File: src/rtl/fifo_arbiter_rr.sv
// N-channel entry merger: per-channel slot buffers feed one OUT_W FIFO write port,
// sending each BEATS-word entry contiguously under round-robin or fixed priority.

module fifo_arb_slot #(
    parameter int IN_W       = 480,
    parameter int SLOT_DEPTH = 2
) (
    input  logic            clk,
    input  logic            rst,
    input  logic [IN_W-1:0] wdata,
    input  logic            push,
    input  logic            pop,
    output logic [IN_W-1:0] head,
    output logic            full,
    output logic            nonempty,
    output logic            single,
    output logic            overflow
);
    localparam int PW   = (SLOT_DEPTH > 1) ? $clog2(SLOT_DEPTH) : 1;
    localparam int CNTW = $clog2(SLOT_DEPTH + 1);

    logic [IN_W-1:0] mem [SLOT_DEPTH];
    logic [PW-1:0]   wr_ptr, rd_ptr;
    logic [CNTW-1:0] count;
    logic            wr_en;

    function automatic logic [PW-1:0] wrap_inc(input logic [PW-1:0] p);
        return (p == PW'(SLOT_DEPTH - 1)) ? '0 : p + PW'(1);
    endfunction

    // full comes from the registered count, so a push racing a pop is still dropped
    assign full     = (count == CNTW'(SLOT_DEPTH));
    assign nonempty = (count != '0);
    assign single   = (count == CNTW'(1));
    assign wr_en    = push & ~full;
    assign head     = mem[rd_ptr];

    always_ff @(posedge clk) begin
        if (rst) begin
            wr_ptr   <= '0;
            rd_ptr   <= '0;
            count    <= '0;
            overflow <= 1'b0;
        end else begin
            if (wr_en) wr_ptr <= wrap_inc(wr_ptr);
            if (pop)   rd_ptr <= wrap_inc(rd_ptr);
            case ({wr_en, pop})
                2'b10:   count <= count + CNTW'(1);
                2'b01:   count <= count - CNTW'(1);
                default: count <= count;
            endcase
            if (push && full) overflow <= 1'b1;
        end
    end

    always_ff @(posedge clk) begin
        if (wr_en) mem[wr_ptr] <= wdata;
    end
endmodule

module fifo_arbiter_rr #(
    parameter  int NUM_CH     = 2,
    parameter  int OUT_W      = 240,
    parameter  int BEATS      = 2,
    parameter  int SLOT_DEPTH = 2,
    parameter  int RR_MODE    = 1,
    localparam int IN_W       = OUT_W * BEATS,
    localparam int CW         = (NUM_CH > 1) ? $clog2(NUM_CH) : 1
) (
    input  logic                   clk,
    input  logic                   rst,
    input  logic [NUM_CH*IN_W-1:0] in_data,
    input  logic [NUM_CH-1:0]      in_push,
    output logic [NUM_CH-1:0]      in_full,
    output logic [NUM_CH-1:0]      overflow,
    output logic [OUT_W-1:0]       out_data,
    output logic                   out_push,
    output logic                   out_last,
    output logic [CW-1:0]          out_ch,
    input  logic                   out_full,
    output logic                   busy
);
    localparam int BW = (BEATS > 1) ? $clog2(BEATS) : 1;

    typedef enum logic {IDLE, SEND} state_t;

    typedef struct packed {
        logic             push;
        logic             last;
        logic [CW-1:0]    ch;
        logic [OUT_W-1:0] data;
    } beat_t;

    state_t                       state, state_n;
    logic [CW-1:0]                grant, grant_n, rr_ptr, rr_n;
    logic [BW-1:0]                beat, beat_n;
    beat_t                        out_q, out_n;
    logic [NUM_CH-1:0]            req, single, pop, req_rearb;
    logic [NUM_CH-1:0][IN_W-1:0]  head;

    for (genvar c = 0; c < NUM_CH; c++) begin : g_ch
        fifo_arb_slot #(.IN_W(IN_W), .SLOT_DEPTH(SLOT_DEPTH)) u_slot (
            .clk      (clk),
            .rst      (rst),
            .wdata    (in_data[c*IN_W +: IN_W]),
            .push     (in_push[c]),
            .pop      (pop[c]),
            .head     (head[c]),
            .full     (in_full[c]),
            .nonempty (req[c]),
            .single   (single[c]),
            .overflow (overflow[c])
        );
    end

    function automatic logic [CW-1:0] arb(input logic [NUM_CH-1:0] r, input logic [CW-1:0] p);
        logic [CW-1:0] sel;
        logic          found;
        int            j;
        sel   = '0;
        found = 1'b0;
        for (int i = 0; i < NUM_CH; i++) begin
            j = (RR_MODE != 0) ? (int'(p) + i) % NUM_CH : i;
            if (!found && r[j]) begin
                sel   = CW'(j);
                found = 1'b1;
            end
        end
        return sel;
    endfunction

    always_comb begin
        state_n   = state;
        grant_n   = grant;
        beat_n    = beat;
        rr_n      = rr_ptr;
        pop       = '0;
        req_rearb = req;
        out_n      = out_q;
        out_n.push = 1'b0;
        out_n.last = 1'b0;
        case (state)
            IDLE: begin
                if (|req && !out_full) begin
                    grant_n = arb(req, rr_ptr);
                    beat_n  = '0;
                    state_n = SEND;
                end
            end
            SEND: begin
                if (!out_full) begin
                    out_n.push = 1'b1;
                    out_n.ch   = grant;
                    out_n.data = head[grant][int'(beat)*OUT_W +: OUT_W];
                    out_n.last = (beat == BW'(BEATS - 1));
                    if (out_n.last) begin
                        pop[grant] = 1'b1;
                        if (RR_MODE != 0)
                            rr_n = (grant == CW'(NUM_CH - 1)) ? '0 : grant + CW'(1);
                        // re-arbitrate as if the popped entry were already gone
                        req_rearb[grant] = ~single[grant];
                        if (|req_rearb) begin
                            grant_n = arb(req_rearb, rr_n);
                            beat_n  = '0;
                        end else begin
                            state_n = IDLE;
                        end
                    end else begin
                        beat_n = beat + BW'(1);
                    end
                end
            end
            default: state_n = IDLE;
        endcase
    end

    always_ff @(posedge clk) begin
        if (rst) begin
            state  <= IDLE;
            grant  <= '0;
            beat   <= '0;
            rr_ptr <= '0;
            out_q  <= '0;
        end else begin
            state  <= state_n;
            grant  <= grant_n;
            beat   <= beat_n;
            rr_ptr <= rr_n;
            out_q  <= out_n;
        end
    end

    assign out_push = out_q.push;
    assign out_last = out_q.last;
    assign out_ch   = out_q.ch;
    assign out_data = out_q.data;
    assign busy     = (|req) | (state == SEND);
endmodule
File: config.mk
export PLATFORM = ihp-sg13g2
export DESIGN_NAME = fifo_arbiter_rr
export DESIGN_NICKNAME = d
export VERILOG_FILES = /design/src/rtl/fifo_arbiter_rr.sv
export SDC_FILE = /design/constraint.sdc
export NUM_CORES = 2
export LEC_CHECK = 0
export BUFFER_PORTS_ARGS = -buffer_cell sg13g2_buf_2
export CAP_MARGIN = 10
export CORE_ASPECT_RATIO = 1.2
export CORE_MARGIN = 25
export CORE_UTILIZATION = 55
export DETAILED_ROUTE_END_ITERATION = 8
export PLACE_DENSITY = 0.78
export SYNTH_ARGS = -nofsm -noshare
export SYNTH_HDL_FRONTEND = slang
export SYNTH_HIERARCHICAL = 1
export SYNTH_SLANG_ARGS = --single-unit
File: constraint.sdc
create_clock -name clk -period 1.3 [get_ports clk]
set_input_delay 0.13 -clock clk [delete_from_list [all_inputs] [get_ports clk]]
set_output_delay 0.13 -clock clk [all_outputs]
set_load 0.02 [all_outputs]
# --- Word-level counts from Yosys, hierarchy flattened ---
# Memory sizes are Yosys's and may differ from the RTL's. A register that Yosys moved wholly into a read port is not among the register bits.
# Index checks and enable logic that the tools add are counted.
totals:
  reg_bits: 257
  ramBits: 1920
  n_memories: 2
memory_table:
  columns: ["name", "words", "word_bits", "rd", "rd_ports_with_merged_regs", "wr", "line", "source"]
  rows:
  - ["g_ch[0].u_slot.mem", 2, 480, 1, 1, 1, "22", "logic [IN_W-1:0] mem [SLOT_DEPTH];"]
  - ["g_ch[1].u_slot.mem", 2, 480, 1, 1, 1, "22", null]
classes:
  addsub: 12
  n_mul: 1
  order_cmp: 6
  eq_ne: 12
  shifts: 1
  mux: 63
  bitwise: 10
  reduce_logical: 21
ops:
  columns: ["cell", "n"]
  rows:
  - ["$mux W480", 2]
  - ["$shiftx A480 B10 Y240", 1]
  - ["$mux W243", 1]
  - ["$mux W1", 50]
  - ["$add A1 B1 Y1 const B", 8]
  - ["$eq A2 B1 Y1 const B", 4]
  - ["$eq A2 B2 Y1 const B", 4]
  - ["$pmux W2 S2", 2]
  - ["$reduce_bool A2 Y1", 4]
  - ["$logic_and A1 B1 Y1", 6]
  - ["$lt A1 B2 Y1 const B", 3]
  - ["$lt A2 B3 Y1 const B", 2]
  - ["$mux W2", 3]
  - ["$pmux W1 S2", 3]
  - ["$reduce_or A2 Y1", 3]
  - ["$mul A1 B4 Y5 const B", 1]
  - ["$not A1 Y1", 5]
  - ["$add A2 B1 Y2 const B", 2]
  - ["$ne A2 B1 Y1 const B", 2]
  - ["$ne A2 B2 Y1 const B", 2]
  - ["$reduce_and A2 Y1", 2]
  - ["$reduce_and A4 Y1", 1]
  - ["$sub A2 B1 Y2 const B", 2]
  - ["$logic_not A1 Y1", 3]
  - ["other kinds (8)", 10]

# --- Logic depth before layout (Yosys ltp) ---
logic_depth:
  depth_word: 19
  mapped_depth: 9
  mapped_depth_nobuf: 6

# --- Hierarchy ---
# The synthesis kept the hierarchy.
by_module_without_submodules:
  columns: ["mod", "n_inst", "cells_each", "area_per_inst_um2"]
  rows:
  - ["fifo_arb_slot", 2, 2606, 79276.6]
  - ["fifo_arbiter_rr", 1, 1121, 27851.0]

# --- Worst setup path before layout ---
# Ideal clock, no wire load.
synth_path:
  kind: "register to register"
  from: "register g_ch[0].u_slot.count[0]"
  to: "memory g_ch[0].u_slot.mem[0][0]"
  arrival_time_ns: 0.972
  required_time_ns: 1.178
  slack_ns: 0.206
  path_stages_with_launch: 9
  synth_period_minus_slack_ns: 1.094
  path_cell_list: "dfrbpq_1 > buf_16 > nand2b_2 > inv_4 > nor3_2 > buf_8 > buf_16 > buf_16 > mux2_1"
synth_between:
  elab_chain_len: 5
synth_rtl:
  columns: ["item", "line", "source"]
  rows:
  - ["start: declaration", "24", "logic [CNTW-1:0] count;"]
  - ["start signal: assignment", "48", "2'b10: count <= count + CNTW'(1);"]
  - ["start signal: assignment", "49", "2'b01: count <= count - CNTW'(1);"]
  - ["start signal: assignment", "50", "default: count <= count;"]
  - ["$eq A2 B2 Y1", "32", "assign full = (count == CNTW'(SLOT_DEPTH));"]
  - ["named net in_full[0]", "74", "output logic [NUM_CH-1:0] in_full,"]
  - ["$not A1 Y1", "35", "assign wr_en = push & ~full;"]
  - ["$and A1 B1 Y1", "35", null]
  - ["$mux W1", "57", "if (wr_en) mem[wr_ptr] <= wdata;"]
  - ["$mux W1 (implied by the code)", "57", null]
  - ["end: declaration", "22", null]
# The timed path passes the listed nets, and every way through them passes these cells.

==> results.yml <==
outcome:
  outcome: "finished with violations"
  failed_checks: "fanout limit, setup timing"
layout:
  layout.cells.non_filler: 11717
  fillerInstances: 10505
  layout-drive-gt1-share_pct: 20.92
  areaGrowthSynthToFinish_pct: 38.11
  nets: 12627
power:
  p_total_mw: 210.1
  peakVddDrop_v: 0.01350
  power-per-cell-area_nw_per_um2: 816.0
  p_leak_nw: 8066
critical_path:
  worst-setup-path-type: "reg -> reg"
  cp-end-kind: "register"
  required_ns: 1.63
  worstPathArrival_ns: 1.82
  reg2reg_depth: 9
  cp_max_fo: 8
  timing.rr.end: "out_data[125]"
  startpoint_type: "register"
  r2r_slack_ns: -0.18
sta:
  setup_ws_ns: -0.1826
  fin_crit_sh_pct: 114.0
  drv_slew: 0
  rsz0062_at_grt: "yes"
  timing.slew.headroom_pct: 89.09
  drv_fanout: 1
  hold_viol: 0
  fmax_mhz: 674.5
  skew_ns: 0.01709
  worst_pin_slew_ns: 0.2737
  hold_ws_ns: 0.2251
  finalWorstPathRequiredPeriod_ns: 1.483
  finalSetupViolations: 124
clock_network:
  clk_pin_slew_ns: 0.03
  clockBufferDepth: 4
  cts_tree: "done"
  insertion_delay_ns: 0.47
  cts.sinks: 2179
  cts_buffers: 354
  htreeDepth: 6
  clockRootBuffer: "buf_16"
place:
  dp.cells: 10113
  hpwlAfterDp_um: 343900
  pre_cts_slack_ns: -0.7820
  routabilityCongestion: 0.6454
  io_buffers: 1212
detailed_routing:
  wl_um: 531800
  vias: 75422
  dr.pass1.iters: 5
  wl_per_cell_um: 45.39
  first_iter_violations: 6629
  drc: 0
  routed_via_density: 6.437
  ant_nets: 0
grt:
  grt_start_max_net_pins: 17
  grt_use_total_pct: 15.22
  grt_overflow: 0
  grt_pass1_vias: 74966
  antenna_found_initial: 29
  grt_pass1_wl_um: 685100
floorplan:
  floorplan.initialDensity_pct: 55.29
  dieArea_um2: 399900
  ios: 1213
  row_count: 168
  core-area_um2: 337100
  die_y_um: 687.7
  n_tap_cell: 0
  die_width_um: 581.5
synth:
  ys_ff_latch: 2179
  synth_ff_type: "dfrbpq_1"
  seq_area_frac_synth_pct: 57.27
  avgSynthCellArea_um2: 29.44
  synth.distinct_cells: 31
  synthesis.area_um2: 186400
  syn_inst: 6333
  ys_warn_count: 5
flow_run:
  cap_violations: 0
hold_path:
  hp-class: "in -> reg"
  holdPathStages: 3
  holdPathEnd: "g_ch[1].u_slot/mem[0][447]"
  hp-start: "in_data[927]"
==> worst max path at each step <==
stage | start | end | slack (ns) | depth (start not counted)
after floorplan | g_ch[0].u_slot/count[0] | g_ch[0].u_slot/mem[0][0] | 0.21 | 8
after global placement | out_full | out_data[107] | -0.17 | 8
after detailed placement | register | out_data[4] | -0.78 | 10
after CTS | g_ch[1].u_slot/count[0] | busy | -0.15 | 5
after global routing | register | out_data[125] | -0.28 | 9
final | register | out_data[125] | -0.18 | 9
==> worst max-delay path, cell delays in order, from the launching register on <==
cell	delay, ns
dfrbpq_2	0.21
buf_16	0.10
buf_16	0.07
buf_16	0.08
buf_16	0.10
buf_16	0.08
mux2_1	0.18
mux4_1	0.24
a22oi_1	0.19
inv_1	0.09
==> final cells by class <==
| type | count | area (um^2) | area share [%] |
|---|---|---|---|
| Multi-Input combinational cell | 3444 | 64910 | 25.21 |
| Antenna cell | 8 | 43.55 | 0.01691 |
| Timing Repair Buffer | 3251 | 50320 | 19.54 |
| Tie cell | 2179 | 15810 | 6.142 |
| Inverter | 253 | 1395 | 0.5419 |
| Clock buffer | 402 | 18210 | 7.074 |
| Clock inverter | 1 | 7.258 | 0.002819 |
| Sequential cell | 2179 | 106800 | 41.47 |
==> synth_stat cells (11+ instances only) <==
cell | instances | area [um^2]
buf_1 | 19 | 137.9
nor2_1 | 16 | 116.1
a22oi_1 | 240 | 2604
buf_8 | 35 | 825.6
buf_4 | 23 | 333.8
mux2_1 | 2884 | 52330
buf_16 | 239 | 10840
inv_1 | 251 | 1366
a21oi_1 | 11 | 99.79
mux4_1 | 240 | 9145
buf_2 | 138 | 1252
dfrbpq_1 | 2179 | 106700
==> stage by stage <==
| step | instance area (um^2) | setup TNS, ns | utilization, % |
|---|---|---|---|
| 6_report | 257500 | -4.376 | 76.37 |
| 2_1_floorplan | 202200 | 0 | - |
| 4_1_cts | 248900 | -1.255 | 73.83 |
| 3_3_place_gp | 212000 | -6.377 | 62.89 |
| 3_5_place_dp | 212100 | -41.07 | 62.90 |
| 5_1_grt | 257500 | -39.96 | 76.37 |
==> registers in the layout (all words and copies together), names as in the netlist, 2 cells and up, named ones only <==
name                  flops
out_data                240
g_ch.u_slot/overflow      2
g_ch.u_slot/rd_ptr        2
g_ch.u_slot/mem        1920
g_ch.u_slot/wr_ptr        2
g_ch.u_slot/count         4
==> power by group <==
group          switching (mW)  total [mW]  internal (mW)
logic                    10.7        27.7           17.1
registers                6.27         115            109
clock network            22.6        67.6           44.9
==> what timing repair did <==
| item | 4_1_cts | 5_1_grt |
|---|---|---|
| hold buffers | 965 | 0 |
| pin swaps | 54 | 165 |
| resized for setup | 259 | 599 |
| hold endpoints to repair | 1934 | 0 |
| setup endpoints to repair | 751 | 1324 |
| setup buffers | 58 | 195 |
==> metal layers <==
metal   routed length [um]  track usage, %  vias to the layer above
Metal1                   -               -                    33807
Metal2              277700           37.86                    37409
Metal3              211900           23.06                     4043
Metal4               39480           1.306                      163
Metal5                2677         0.07585                        -
==> kinds of logic (layout without fill, tap and decap cells) <==
| family | Yosys count | in the layout | synth area share (%) |
|---|---|---|---|
| AO/OA/AOI/OAI | 259 | 259 | 1.501 |
| flip-flops | 2179 | 2179 | 57.27 |
| AND/OR/NAND/NOR | 59 | 59 | 0.2998 |
| XOR/XNOR | 2 | 2 | 0.01557 |
| buffers and inverters | 707 | 3907 | 7.928 |
| other | 3 | 2187 | 0.01168 |
| multiplexers | 3124 | 3124 | 32.98 |
==> placed cells by master, fill, tap and decap left out, drive strengths merged <==
cell type / n
dfrbpq: 2179
nor2: 17
or2: 2
buf: 2688
nand2: 4
nand3: 3
nor4: 4
a21oi: 11
tiehi: 2179
mux2: 2884
dlygate4sd3: 965
nand2b: 5
nand3b: 3
inv: 254
and3: 2
antennanp: 8
and2: 1
xnor2: 2
nor3: 6
nor2b: 12
mux4: 240
a22oi: 240
a221oi: 4
o21ai: 4
Power figures use the tool's default switching activity.
